## config.mk

```make
export PLATFORM = asap7
export DESIGN_NAME = quad_encoder_emulator
export DESIGN_NICKNAME = d
export VERILOG_FILES = /design/src/rtl/quad_encoder_emulator.sv
export SDC_FILE = /design/constraint.sdc
export NUM_CORES = 1
export LEC_CHECK = 0
export BUFFER_PORTS_ARGS = -buffer_cell BUFx2_ASAP7_75t_R
export CAP_MARGIN = 20
export CORE_UTILIZATION = 55
export CORNER = BC
export DETAILED_ROUTE_END_ITERATION = 10
export GPL_ROUTABILITY_DRIVEN = 0
export PLACE_DENSITY = 0.86
export RECOVER_POWER = 100
export SYNTH_ARGS = -nofsm -noshare
export SYNTH_HDL_FRONTEND = slang
export SYNTH_SLANG_ARGS = --single-unit
```

## constraint.sdc

```tcl
# times in ps, capacitances in fF
create_clock -name clk_clk -period 880 [get_ports clk_clk]
set_clock_uncertainty 20 [all_clocks]
set_input_delay 44 -clock clk_clk [delete_from_list [all_inputs] [get_ports clk_clk]]
set_output_delay 44 -clock clk_clk [all_outputs]
set_load 2 [all_outputs]
```

## src/rtl/quad_encoder_emulator.sv

```systemverilog
// Avalon-MM quadrature encoder waveform generator with signed position tracking.
// Optional burst-done interrupt output is enabled by defining QENC_IRQ_EN.
//
// state | meaning
// P00   | A=0 B=0
// P01   | A=0 B=1
// P11   | A=1 B=1
// P10   | A=1 B=0
module quad_encoder_emulator #(
    parameter int QPERIOD_W = 16,
    parameter int BURST_W   = 16
) (
    input  logic        clk_clk,
    input  logic        rst_reset_n,
    input  logic [1:0]  avalon_slave_address,
    input  logic [31:0] avalon_slave_writedata,
    output logic [31:0] avalon_slave_readdata,
    input  logic        avalon_slave_write,
    input  logic        avalon_slave_read,
    output logic [1:0]  encoded_out
`ifdef QENC_IRQ_EN
    ,
    output logic        irq
`endif
);

    // Encoding equals the {A,B} levels so the state register drives the pins directly.
    typedef enum logic [1:0] {
        P00 = 2'b00,
        P01 = 2'b01,
        P11 = 2'b11,
        P10 = 2'b10
    } phase_t;

    phase_t               state_q, state_d;
    logic                 en_q, en_d;
    logic                 dir_q, dir_d;
    logic                 burst_q, burst_d;
    logic                 done_q, done_d;
    logic                 irq_en_q, irq_en_d;
    logic                 irq_q, irq_d;
    logic [QPERIOD_W-1:0] qperiod_q, qperiod_d;
    logic [QPERIOD_W-1:0] timer_q, timer_d;
    logic [BURST_W-1:0]   burst_len_q, burst_len_d;
    logic [BURST_W-1:0]   remaining_q, remaining_d;
    logic [31:0]          position_q, position_d;

    logic   wr_ctrl, wr_qperiod, wr_burst;
    logic   running, step, a_rise, burst_end;
    phase_t phase_ccw, phase_cw;

    always_ff @(posedge clk_clk or negedge rst_reset_n) begin
        if (!rst_reset_n) begin
            state_q     <= P00;
            en_q        <= 1'b0;
            dir_q       <= 1'b0;
            burst_q     <= 1'b0;
            done_q      <= 1'b0;
            irq_en_q    <= 1'b0;
            irq_q       <= 1'b0;
            qperiod_q   <= '0;
            timer_q     <= '0;
            burst_len_q <= '0;
            remaining_q <= '0;
            position_q  <= '0;
        end else begin
            state_q     <= state_d;
            en_q        <= en_d;
            dir_q       <= dir_d;
            burst_q     <= burst_d;
            done_q      <= done_d;
            irq_en_q    <= irq_en_d;
            irq_q       <= irq_d;
            qperiod_q   <= qperiod_d;
            timer_q     <= timer_d;
            burst_len_q <= burst_len_d;
            remaining_q <= remaining_d;
            position_q  <= position_d;
        end
    end

    always_comb begin
        wr_ctrl    = avalon_slave_write && (avalon_slave_address == 2'd0);
        wr_qperiod = avalon_slave_write && (avalon_slave_address == 2'd1);
        wr_burst   = avalon_slave_write && (avalon_slave_address == 2'd2);

        running = en_q && (qperiod_q != '0) && !(burst_q && (remaining_q == '0));
        // Compare against the live period so a shrink below the current count steps at once.
        step    = running && (timer_q >= (qperiod_q - QPERIOD_W'(1)));

        timer_d = '0;
        if (running && !step) begin
            timer_d = timer_q + QPERIOD_W'(1);
        end

        phase_ccw = P00;
        phase_cw  = P00;
        case (state_q)
            P00: begin phase_ccw = P01; phase_cw = P10; end
            P01: begin phase_ccw = P11; phase_cw = P00; end
            P11: begin phase_ccw = P10; phase_cw = P01; end
            P10: begin phase_ccw = P00; phase_cw = P11; end
            default: begin phase_ccw = P00; phase_cw = P00; end
        endcase

        state_d = state_q;
        if (step) begin
            state_d = dir_q ? phase_ccw : phase_cw;
        end
        a_rise    = step && !state_q[1] && state_d[1];
        burst_end = a_rise && burst_q && (remaining_q == BURST_W'(1));

        en_d     = en_q;
        dir_d    = dir_q;
        burst_d  = burst_q;
        irq_en_d = irq_en_q;
        if (wr_ctrl) begin
            en_d    = avalon_slave_writedata[0];
            dir_d   = avalon_slave_writedata[1];
            burst_d = avalon_slave_writedata[2];
`ifdef QENC_IRQ_EN
            irq_en_d = avalon_slave_writedata[6];
`endif
        end
        if (burst_end) begin
            en_d = 1'b0;
        end

        done_d = done_q;
        if (wr_ctrl && avalon_slave_writedata[4]) begin
            done_d = 1'b0;
        end
        if (burst_end) begin
            done_d = 1'b1;
        end
        irq_d = done_q && irq_en_q;

        qperiod_d = qperiod_q;
        if (wr_qperiod) begin
            qperiod_d = avalon_slave_writedata[QPERIOD_W-1:0];
        end

        burst_len_d = burst_len_q;
        remaining_d = remaining_q;
        if (a_rise && burst_q && (remaining_q != '0)) begin
            remaining_d = remaining_q - BURST_W'(1);
        end
        if (wr_burst) begin
            burst_len_d = avalon_slave_writedata[BURST_W-1:0];
            remaining_d = avalon_slave_writedata[BURST_W-1:0];
        end

        position_d = position_q;
        if (a_rise) begin
            position_d = dir_q ? (position_q + 32'd1) : (position_q - 32'd1);
        end
        if (wr_ctrl && avalon_slave_writedata[3]) begin
            position_d = '0;
        end
    end

    always_comb begin
        avalon_slave_readdata = '0;
        case (avalon_slave_address)
            2'd0: avalon_slave_readdata = {25'd0, irq_en_q, running, done_q, 1'b0,
                                           burst_q, dir_q, en_q};
            2'd1: avalon_slave_readdata = 32'(qperiod_q);
            2'd2: avalon_slave_readdata = 32'(burst_len_q);
            2'd3: avalon_slave_readdata = position_q;
            default: avalon_slave_readdata = '0;
        endcase
    end

    assign encoded_out = state_q;
`ifdef QENC_IRQ_EN
    assign irq = irq_q;
`endif

endmodule

```

==> results of run 1 <==
==> state kept, by name (all words and copies together) (netlist names) <==
name	count
position_q	32
burst_len_q	16
qperiod_q	16
remaining_q	16
timer_q	16
encoded_out	2
burst_q	1
dir_q	1
done_q	1
en_q	1
==> worst max-delay path by stage <==
stage,start,endpoint,slack [ps],depth (start not counted)
after floorplan,dir_q,position_q[28],424,16
after global placement,dir_q,position_q[28],360,12
after detailed placement,dir_q,position_q[28],349,12
after CTS,dir_q,position_q[28],344,12
after global routing,dir_q,position_q[28],283,12
final,dir_q,position_q[28],290,12
==> report_power, final <==
part	total [µW]	internal [µW]	leakage, µW	switching (µW)
sequential	173	144	0.0109	29.4
clock	91.0	28.6	0.00101	62.4
combinational	194	98.8	0.0544	94.9
total	458	271	0.0664	187
==> cell usage in the layout, fill, tap and decap left out, types with 14 or more instances in the layout <==
| master | instances |
|---|---|
| AND5x1_ASAP7_75t_R | 24 |
| TIEHIx1_ASAP7_75t_R | 102 |
| NOR2x1_ASAP7_75t_R | 54 |
| BUFx2_ASAP7_75t_R | 88 |
| XNOR2x2_ASAP7_75t_R | 25 |
| DFFASRHQNx1_ASAP7_75t_R | 102 |
| AND2x2_ASAP7_75t_R | 48 |
| OA21x2_ASAP7_75t_R | 25 |
| AND3x1_ASAP7_75t_R | 55 |
| OAI21x1_ASAP7_75t_R | 31 |
| AND4x1_ASAP7_75t_R | 18 |
| OR3x1_ASAP7_75t_R | 55 |
| OA211x2_ASAP7_75t_R | 19 |
| AO21x1_ASAP7_75t_R | 86 |
| AND3x2_ASAP7_75t_R | 19 |
| NAND2x1_ASAP7_75t_R | 63 |
| OR4x1_ASAP7_75t_R | 14 |
| INVx1_ASAP7_75t_R | 83 |
==> per-stage QoR <==
stage / hold slack, ps / util (%) / total power, µW / instances / cell area [µm²]
after floorplan: 7.097 / - / 345.6 / 1015 / 123.2
after global placement: 19.44 / 58.18 / 362.3 / 1104 / 124.1
after detailed placement: 20.51 / 58.18 / 365.3 / 1104 / 124.1
after CTS: 0.08001 / 59.90 / 455.9 / 1147 / 127.8
after global routing: 0.3263 / 59.85 / 471.3 / 1150 / 127.7
final: 1.345 / 59.85 / 458.0 / 1150 / 127.7
==> cells by family after synthesis <==
family | share of synthesized area [%]
AO/OA/AOI/OAI | 22.67
AND/OR/NAND/NOR | 31.45
flip-flops | 32.55
adder cells (fa/ha/maj) | 0.1718
XOR/XNOR | 4.738
other | 0.03682
buffers and inverters | 8.383
==> area by class of cell <==
class                      instances  area, µm²  share of cell area, %
timing repair buffer              88      6.415                  5.024
inverter                          83      3.630                  2.843
tie                              102      4.461                  3.494
clock buffer                       9     0.9185                 0.7193
sequential                       102      38.67                  30.28
multi-input combinational        653      69.81                  54.67
clock inverter                     5     0.6415                 0.5024
tap                              108      3.149                  2.466
==> metal layers <==
metal	share of wire [%]	vias to the layer above	global-route usage [%]
M6	0	0	0
M1	-	3374	-
M2	33	5010	22.59
M3	54	621	22.97
M4	12	46	2.848
M5	1.5	2	1.678
M7	0	-	0
==> tightest hold or removal path, cell delays in order <==
cell and delay [ps]:
BUFx2_ASAP7_75t_R 10, BUFx2_ASAP7_75t_R 14, AO21x1_ASAP7_75t_R 13, NAND2x1_ASAP7_75t_R 6
==> timing repair <==
| action | CTS | global route |
|---|---|---|
| hold endpoints to repair | 43 | 4 |
| hold buffers | 29 | 3 |
| setup buffers | 0 | 0 |
==> results.md, run 1 <==
- The instance count of the mapped netlist is just over 900.
- After layout, the worst path uses 67.02% of the clock period.
- The area added between synthesis and finish is 7.500%.
- The relative slew slack is a little under a third.
- The post-synthesis area per instance is roughly 0.13 µm².
- The largest incremental delay on the critical path is 124 ps.
- The deepest level of the CTS H-tree is 3.
- The standard cell core area is approximately 210 µm².
- The detailed-routing wirelength on M2 is 802 µm.
- The post-route antenna net violation count is 0.
- The worst hold-check path type is input port to flop.
- STA classifies the critical path endpoint as a flop.
- The analysis attributes to cell leakage a power of 0.06635 µW.
- The total routing resource utilization after global routing is roughly a tenth.
- After synthesis the cells add up to 118.8 µm².
- Detailed routing placed a total of 1.325 mm of wire on M3.
- The highest achievable clock rate is approximately 1700 MHz.
- For the final routed database, the setup TNS stands at 0 ps.
- The clock latency on the worst-skew pair is 53 ps.
- In the synthesized netlist the async set-or-reset flop fraction comes to 100.0%.
- The wire length of the first global-routing pass is 3.829 mm.
- For this run, design rule violations remaining after detail routing come to 0.
- For this configuration, the core starts out at a cell density of a little under three fifths.
- The number of global-route vias before repair was roughly 8000.
- Detailed routing inserted a total of between 9000 and 10000 vias.
- The most common cell in the netlist is DFFASRHQNx1_ASAP7_75t_R.
- The die is 16.70 µm wide.
- The number of endpoints with negative hold slack in the final report is 0.
- For this design the ratio of total power to cell area is 3586 mW/mm².
- The maximum vdd ir drop is between 1 and 1.5 mV.
- The flow ran to the end, and the final reports show no timing, DRC or antenna violations.
- The clock passes through at most 2 buffers.
- The share of synthesized area in the top cell type comes to around a third.
- The post-CTS clock slew at the launch and capture registers of the worst setup and hold paths is ~24 ps.
- Once routing completed, OpenROAD measured the worst setup slack at slightly below 300 ps.
- The floorplan die area is 278.7 µm².
- The fraction of final layout cells sized beyond drive strength 1 is between 20% and 30%.
- The die is around 17 µm tall.
- The total wire length is around 2.5 mm.
- Buffers inserted during clock tree synthesis total 9.
- The startpoint identified for the worst register-to-register timing path is dir_q.
- The kind of launch point of the worst setup path is a flop.
- The antenna diode count is 0.
- The warning count from the yosys run is 1.
- The depth of the worst register-to-register path is 12.
- In the post-synthesis netlist, the biggest area contributors are DFFASRHQNx1_ASAP7_75t_R, AO21x1_ASAP7_75t_R, NAND2x1_ASAP7_75t_R, AND3x1_ASAP7_75t_R, OR3x1_ASAP7_75t_R.
- The synthesized design contains between 100 and 150 register bits.
- Subtracting the final worst setup slack from the clock period gives 589.7 ps.
- The tool flagged a number of max-cap violations equal to 0.
- The netlist uses 46 different library cells.
- The number of max-slew violations in the final report is 0.
- The first TritonRoute pass finished after 4 iterations.
- The maximum fanout count along the critical path is 49.
- The endpoint arrival time on the critical path is between 600 and 700 ps.
- The count of endpoints failing setup in the final report is 0.
- The post-DP HPWL is around 1.7 mm.
- The top-level I/O count is between 70 and 80.
- The beginning of the worst hold path is avalon_slave_writedata[4].
- The cell taking the most area after synthesis is DFFASRHQNx1_ASAP7_75t_R.
- The slack of the worst reg-to-reg path is ~290 ps.
- The pin count of the biggest net entering global routing is 58.
- Setup repair after global routing left no endpoint under its margin.
- The clock tree from TritonCTS is built.
- The detailed router's first-iteration violation count is 289.
- The number of buffers added on ports is between 50 and 60.
- The critical path class is flop to flop.
- The top cell family by delay on the critical path is buffers and inverters.
- For hold timing, the worst endpoint is done_q.
- The primary flip-flop cell chosen by synthesis mapping is DFFASRHQNx1_ASAP7_75t_R.
- The sequential-to-total area share from yosys stat is 32.55%.
- At the worst endpoint, the required time is between 800 and 900 ps.
- Ranked by instance count, the synthesized netlist is headed by DFFASRHQNx1_ASAP7_75t_R, AO21x1_ASAP7_75t_R, INVx1_ASAP7_75t_R.
- OpenSTA, run right after detailed placement, puts the worst setup slack at around 350 ps.
- After global routing the overflow that remains totals 0.
- The root cell of the clock tree is BUFx4_ASAP7_75t_R.
- The number of placement rows is between 50 and 60.
- The filler cell count is between 1000 and 1500.
- The count of cells resized by post-cts repair is 0.
- The number of stages on the worst hold path is 4.
- The worst register-to-register path ends at position_q[28].
- On the critical path, the stage with the largest delay is an instance of INVx1_ASAP7_75t_R.
- The average routed wire per standard cell is between 2 and 2.5 µm.
- Together, buffers and inverters on the worst path number 3.
- In the final design database the tool counted 1078 nets.
- For the pin with the worst max-slew slack, the measured transition is ~220 ps.
- After detailed routing, the M4 layer carries about 290 µm of wire.
- The total clock sinks is between 100 and 150.
- The routed via count divided by cell count is 7.872.
- The critical path goes through BUFx2 > INVx1 > FAx1 > INVx1 > OR5x1 > AO221x1 > AO221x1 > AO32x1 > OR5x1 > AND2x2 > XNOR2x2 > OAI22x1.
No activity file was read; power rests on OpenSTA's default activity.
==> run 2: changes to the inputs <==
clock period = 550 ps   (was 880 ps; I/O delays follow)
==> run 2 against run 1 <==
Global-route usage increased by 0.53 points. Clock-buffer cell count up 2. Non-clock buffer count is 27 higher. Register-to-register slack lost 210 ps. Critical path type unchanged. Largest cell class unchanged. First-iteration DRC count is 17% lower. Clock power is 85% higher. Critical endpoint is now position_q[30].
==> results.md, run 2 (synthesized netlist as in run 1, its figures left out) <==
- The clock tree from TritonCTS is built.
- The remaining routing DRC violations is 0.
- Once placement completed, the tool counted placed cells totaling about 1100.
- Ranked by flip-flop count, first place goes to position_q.
- The detailed router's first-iteration violation count is 241.
- The total power is roughly 760 µW.
- Port buffering added 54 buffers.
- The number of placement rows is 54.
- Counting along the longest clock path gives a buffer depth of 2.
- The highest achievable clock rate is 2127 MHz.
- The flow ran to the end, and the final reports show no timing, DRC or antenna violations.
- The category of the worst setup path capture point is a flop.
- The power density over cell area is 5862 mW/mm².
- The endpoint arrival time on the critical path is about 500 ps.
- The startpoint of the most critical register-to-register path is qperiod_q[2].
- In the finished design, the share of the clock period the worst path needs comes to around 85%.
- Once the clock tree was built, the setup fixing pass inserted 0 buffers.
- The minimum clock period is 470.1 ps.
- In this run the critical register-to-register path is captured at position_q[30].
- Once layout is done, the placed cells without fillers occupy 130.4 µm².
- The die is 16.70 µm wide.
- The initial cell density of the core is between 50% and 60%.
- The tightest min-delay check is of the input port to flop type.
- The worst path required time is 569 ps.
- The final layout contains routed wiring with a total length of 2.527 mm.
- The number of global-route vias before repair is around 8000.
- The later pin in the worst-skew pair is clocked with a latency of between 50 and 60 ps.
- Summing over every cut layer, the via total after detailed routing is between 9000 and 10000.
- The start point of the critical path is qperiod_q[2].
- After detailed placement, the total cell area comes to 124.4 µm².
- The total overflow left after global routing is 0.
- The non-filler instance count after layout is between 1000 and 1500.
- The number of endpoints with negative hold slack in the final report came to 0.
- The first global-routing pass estimated slightly above 4 mm of wire.
- The number of max-slew violations in the final report is 0.
- The slack of the critical path is roughly 80 ps.
- The kind of launch point of the worst setup path is a flop.
- From bottom edge to top edge, the die measures 16.70 µm.
- For this design the static power due to leakage is just under 0.07 µW.
- Cells with a size suffix above 1 make up between 20% and 30% of the layout.
- The floorplan step defined a die boundary enclosing 278.7 µm².
- The top-level I/O count is slightly above 70.
- In this run the tightest slew margin relative to its limit is 30.29%.
- The slack of the worst reg-to-reg path is ~80 ps.
- The area added between synthesis and finish is 9.746%.
- The deepest level of the CTS H-tree is 3.
- In the routed layout, each cell is associated on average with a via count of 7.888.
- The critical path is of the flop to flop type.
- Leaving out fill and tap cells, the most frequent cell in the layout is BUFx2_ASAP7_75t_R.
- The total routing resource utilization after global routing is 10.89%.
- Setup violations remaining at the end of the flow were counted as 0.
- Summed over all nets, the half-perimeter wirelength after detailed placement is around 1.7 mm.
- The antenna diode count is 0.
- Max-cap violations in this run came to 0.
- The average routed wire per standard cell is around 2.1 µm.
- The standard cell core area is 213.4 µm².
- In the final timing run, aggregate negative setup slack is 0 ps.
- The actual transition at the worst max-transition pin is around 220 ps.
- The top cell types in the final layout, fill and taps aside, are BUFx2_ASAP7_75t_R, DFFASRHQNx1_ASAP7_75t_R, TIEHIx1_ASAP7_75t_R.
- The pre-CTS setup slack is around 110 ps.
- The post-CTS clock slew at the launch and capture registers of the worst setup and hold paths is between 20 and 25 ps.
- The depth of the worst register-to-register path is 10.
- CTS placed an instance of BUFx4_ASAP7_75t_R at the clock tree root.
- Setup repair after global routing left no endpoint under its margin.
- In this run the remaining antenna-violating nets after routing total 0.
- The tree built by TritonCTS fans out to between 100 and 150 sinks.
- Before antenna repair, the detailed router went through 4 iterations.
- In this run the worst setup path terminates at position_q[30].
- The maximum vdd ir drop is between 2 and 3 mV.
- Entering global routing, the biggest net connects between 50 and 60 pins.
- Clock tree synthesis inserted a total of 9 buffers.
- At the end of the flow, the number of nets in the layout was about 1100.
- The register with the most flip-flops in the layout has 32 of them.
- The maximum fanout count along the critical path is 26.
[run 2: cell types whose count changed in the layout (fill, tap and decap cells not counted), sizes merged]
cell     change
BUF         +29
CKINVDC      +1
INV          -1
[run 2: worst min-delay path by stage]
stage	depth (start not counted)	to	from	slack, ps
finish	5	remaining_q[9]	avalon_slave_writedata[9]	3
global route	5	qperiod_q[8]	avalon_slave_writedata[8]	1
CTS	5	en_q	avalon_slave_writedata[0]	0.1
detailed placement	1	burst_len_q[15]	burst_len_q[15]	21
global placement	1	burst_len_q[15]	burst_len_q[15]	19
floorplan	0	burst_len_q[0]	rst_reset_n	-9
[run 2: cell type report]
class / count / area, µm²
fill: 1063 / 83.00
tap: 108 / 3.149
multi-input combinational: 653 / 69.81
sequential: 102 / 38.67
clock inverter: 5 / 0.9040
tie: 102 / 4.461
timing repair buffer: 115 / 8.471
clock buffer: 11 / 1.268
inverter: 83 / 3.630
[run 2: power breakdown]
group	switching [µW]	internal [µW]	leakage (µW)
Sequential	47.4	230	0.0109
Clock	105	63.0	0.00136
Combinational	155	164	0.0559
Total	307	457	0.0682
[run 2: repair_timing]
item,in CTS,in global routing
hold buffers,56,1
gates resized for setup,0,0
endpoints found under the hold margin,65,1
setup endpoints to repair,0,0
[run 2: critical path: stages (launching register included)]
cell	delay (ps)
DFFASRHQNx1_ASAP7_75t_R	66
AND5x1_ASAP7_75t_R	71
AND2x2_ASAP7_75t_R	29
AND5x1_ASAP7_75t_R	33
AND2x2_ASAP7_75t_R	20
AOI211x1_ASAP7_75t_R	48
NAND2x1_ASAP7_75t_R	28
AO31x2_ASAP7_75t_R	58
BUFx6f_ASAP7_75t_R	33
OR3x1_ASAP7_75t_R	17
AND3x2_ASAP7_75t_R	20
[run 2: stage by stage]
| step | util (%) | hold WS [ps] |
|---|---|---|
| 4_1_cts | 61.22 | 0.1018 |
| 3_5_place_dp | 58.29 | 20.56 |
| 3_3_place_gp | 58.29 | 19.50 |
| 6_report | 61.10 | 2.993 |
| 5_1_grt | 61.10 | 0.9590 |
| 2_1_floorplan | - | -9.404 |
[run 2: routing by layer]
metal | track usage, % | vias to the layer above | wire (µm)
M4 | 3.532 | 51 | 319
M2 | 24.31 | 5108 | 817
M6 | 0 | 0 | 0
M3 | 23.31 | 710 | 1340
M7 | 0 | - | 0
M5 | 1.707 | 0 | 50
M1 | - | 3431 | -
==> run 3: changes to the inputs <==
REMOVE_ABC_BUFFERS = 1   (was default)
==> run 3 against run 2 <==
Sequential share of layout area up 0.14 points. Wire length decreased by 1.7%. Largest power group unchanged. Highest routed layer unchanged. Global-route usage shrank 0.28 points. Power fell by 1.0%.
==> results.md, run 3 (synthesized netlist as in run 1, its figures left out) <==
- The run finished with clean final reports.
- The total power is approximately 760 µW.
- The routed via count divided by cell count is about 7.7.
- The total overflow reported by the global router is 0.
- More flip-flops sit in one register than any other, and that register is position_q.
- Dividing the detail-routed wire length by the instance count gives about 2.1 µm.
- Leaving out fill and tap cells, the most frequent cells in the layout are BUFx2_ASAP7_75t_R, DFFASRHQNx1_ASAP7_75t_R, TIEHIx1_ASAP7_75t_R.
- From synthesis to final layout, the design area changed by 9.230%.
- The total clock sinks is ~100.
- After clock tree synthesis, the clock-pin slew on the worst setup and hold paths is 24 ps.
- At the worst endpoint, the arrival time is just over 500 ps.
- Entering global routing, the biggest net connects 55 pins.
- The maximum fanout count along the critical path is 28.
- The filler cell count is about 1100.
- The tightest min-delay check is of the input port to flop type.
- Counting cells, the worst reg-to-reg path comes to 10.
- In this run the number of H-tree levels came out at 3.
- The via total after detailed routing is between 9000 and 10000.
- In this run the tightest slew margin relative to its limit is ~32%.
- The standard cell core area is ~210 µm².
- Power spread over the standard cell area amounts to 5831 mW/mm².
- At the pin with the least slew margin, the transition time is 216.8 ps.
- The startpoint of the most critical register-to-register path is qperiod_q[2].
- The clock reaches the later pin of the worst-skew pair after 52 ps.
- The number of nets at the end of the flow is ~1100.
- After clock tree synthesis, the setup repair step added 0 buffers.
- The post-DP HPWL is ~1.7 mm.
- The remaining routing DRC violations is 0.
- The library cell used most frequently in the layout, excluding fill and tap cells, is BUFx2_ASAP7_75t_R.
- The initialized floorplan defines 54 standard-cell rows.
- In the finished design, the share of the clock period the worst path needs comes to between 80% and 90%.
- The die is around 17 µm tall.
- In the final layout, the share of cells above drive strength 1 is between 20 and 30%.
- Hold is met by roughly 3.4 ps.
- The post-route antenna net violation count is 0.
- In this run, post-CTS repair resized a total of 0 instances.
- Prior to clock tree synthesis, the placed netlist has a worst setup slack of 107.3 ps.
- The floorplan die area is 278.7 µm².
- The worst setup path is of the flop to flop kind.
- The category of the worst setup path capture point is a flop.
- The antenna diode count is 0.
- The hold buffer count at cts is 56.
- The flip-flop and latch area is between 30 and 40 µm².
- For this design the top-level I/O count stands at 72.
- Before antenna repair, the detailed router went through 4 iterations.
- The slack of the worst reg-to-reg path is slightly below 60 ps.
- The highest achievable clock rate is approximately 2000 MHz.
- The number of endpoints with negative hold slack in the final report is 0.
- At the worst endpoint, the required time is 567 ps.
- The wire length of the first global-routing pass is roughly 4 mm.
- Counting the buffers created by CTS gives 9.
- Setup violations remaining at the end of the flow were counted as 0.
- The number of max-slew violations in the final report is 0.
- Measured along the x axis, the die boundary spans 16.70 µm.
- For this run, the number of standard cells in the final layout without fillers is 1178.
- The total routing resource utilization after global routing is between 10% and 20%.
- Summed over all nets, wire length on M3 after detailed routing comes to ~1.3 mm.
- The instance count after placement with tap cells included is between 1000 and 1500.
- IR analysis of the VDD net gives a maximum drop of 1.919 mV.
- STA classifies the critical path startpoint as a flop.
- The number of global-route vias before repair was approximately 8000.
- The reported leakage power is slightly below 0.07 µW.
- The tree is rooted in a BUFx4_ASAP7_75t_R.
- The tool flagged a number of max-cap violations equal to 0.
- The detailed router put a total of around 800 µm of wire on M2.
- The slack of the critical path is around 59 ps.
- The total wire length is 2.483 mm.
- The combined area of the multi-input logic cells is about 70 µm².
- Input and output buffers added on the ports amount to 54.
- The number of stages on the worst hold path is 5.
- The detailed router's first-iteration violation count is roughly 240.
- After layout, the minimum clock period comes to 491.4 ps.
- The routed design uses 307 µm of M4 wire.
- The initial cell density of the core is between 50% and 60%.
- The setup TNS after final layout is 0 ps.
- The hold path endpoint is qperiod_q[10].
- The startpoint identified for the worst hold timing path is avalon_slave_writedata[10].
- The clock tree from TritonCTS is built.
- Setup repair after global routing left no endpoint under its margin.
- The longest clock path from root to sink contains 2 buffers.
- The register with the most flip-flops in the layout has 32 of them.
- The worst register-to-register path ends at position_q[16].
-- run 3: layout make-up --
cell class	instances	area share, %
tie cells	102	3.439
clock inverters	4	0.2809
repair buffers	115	6.473
clock buffers	11	0.9776
inverters	83	2.798
well taps	108	2.427
flip-flops and latches	102	29.80
multi-input cells	653	53.80
-- run 3: routing by layer --
| layer | GRT usage [%] | up-vias | share of wire (%) |
|---|---|---|---|
| M5 | 2.155 | 0 | 2.0 |
| M2 | 23.62 | 4957 | 32 |
| M4 | 2.485 | 50 | 12 |
| M6 | 0 | 0 | 0 |
| M1 | - | 3429 | - |
| M7 | 0 | - | 0 |
| M3 | 23.15 | 662 | 53 |
-- run 3: worst max-delay path by stage --
stage / from / depth (start not counted) / to / slack (ps)
final: qperiod_q[2] / 10 / position_q[16] / 59
after global routing: qperiod_q[2] / 10 / position_q[23] / 46
after CTS: qperiod_q[2] / 10 / position_q[16] / 105
after detailed placement: qperiod_q[2] / 10 / position_q[21] / 107
after global placement: qperiod_q[2] / 10 / position_q[23] / 111
after floorplan: dir_q / 11 / position_q[28] / -33
-- run 3: power breakdown --
group          leakage (µW)  switching (µW)  internal [µW]
combinational        0.0557             155            164
clock               0.00127             100           61.0
sequential           0.0109            47.2            230
-- run 3: critical path: stages, from the launching register on --
cell	delay (ps)
DFFASRHQNx1_ASAP7_75t_R	66
AND5x1_ASAP7_75t_R	72
AND2x2_ASAP7_75t_R	29
AND5x1_ASAP7_75t_R	33
AND2x2_ASAP7_75t_R	20
AOI211x1_ASAP7_75t_R	47
NAND2x1_ASAP7_75t_R	27
AO31x2_ASAP7_75t_R	56
BUFx2_ASAP7_75t_R	54
OR3x1_ASAP7_75t_R	20
AND3x2_ASAP7_75t_R	20
-- run 3: per-stage QoR --
| stage | util, % | instance area [µm²] |
|---|---|---|
| global placement | 58.33 | 124.5 |
| CTS | 61.01 | 130.2 |
| floorplan | - | 116.9 |
| detailed placement | 58.33 | 124.5 |
| finish | 60.81 | 129.7 |
| global route | 60.81 | 129.7 |
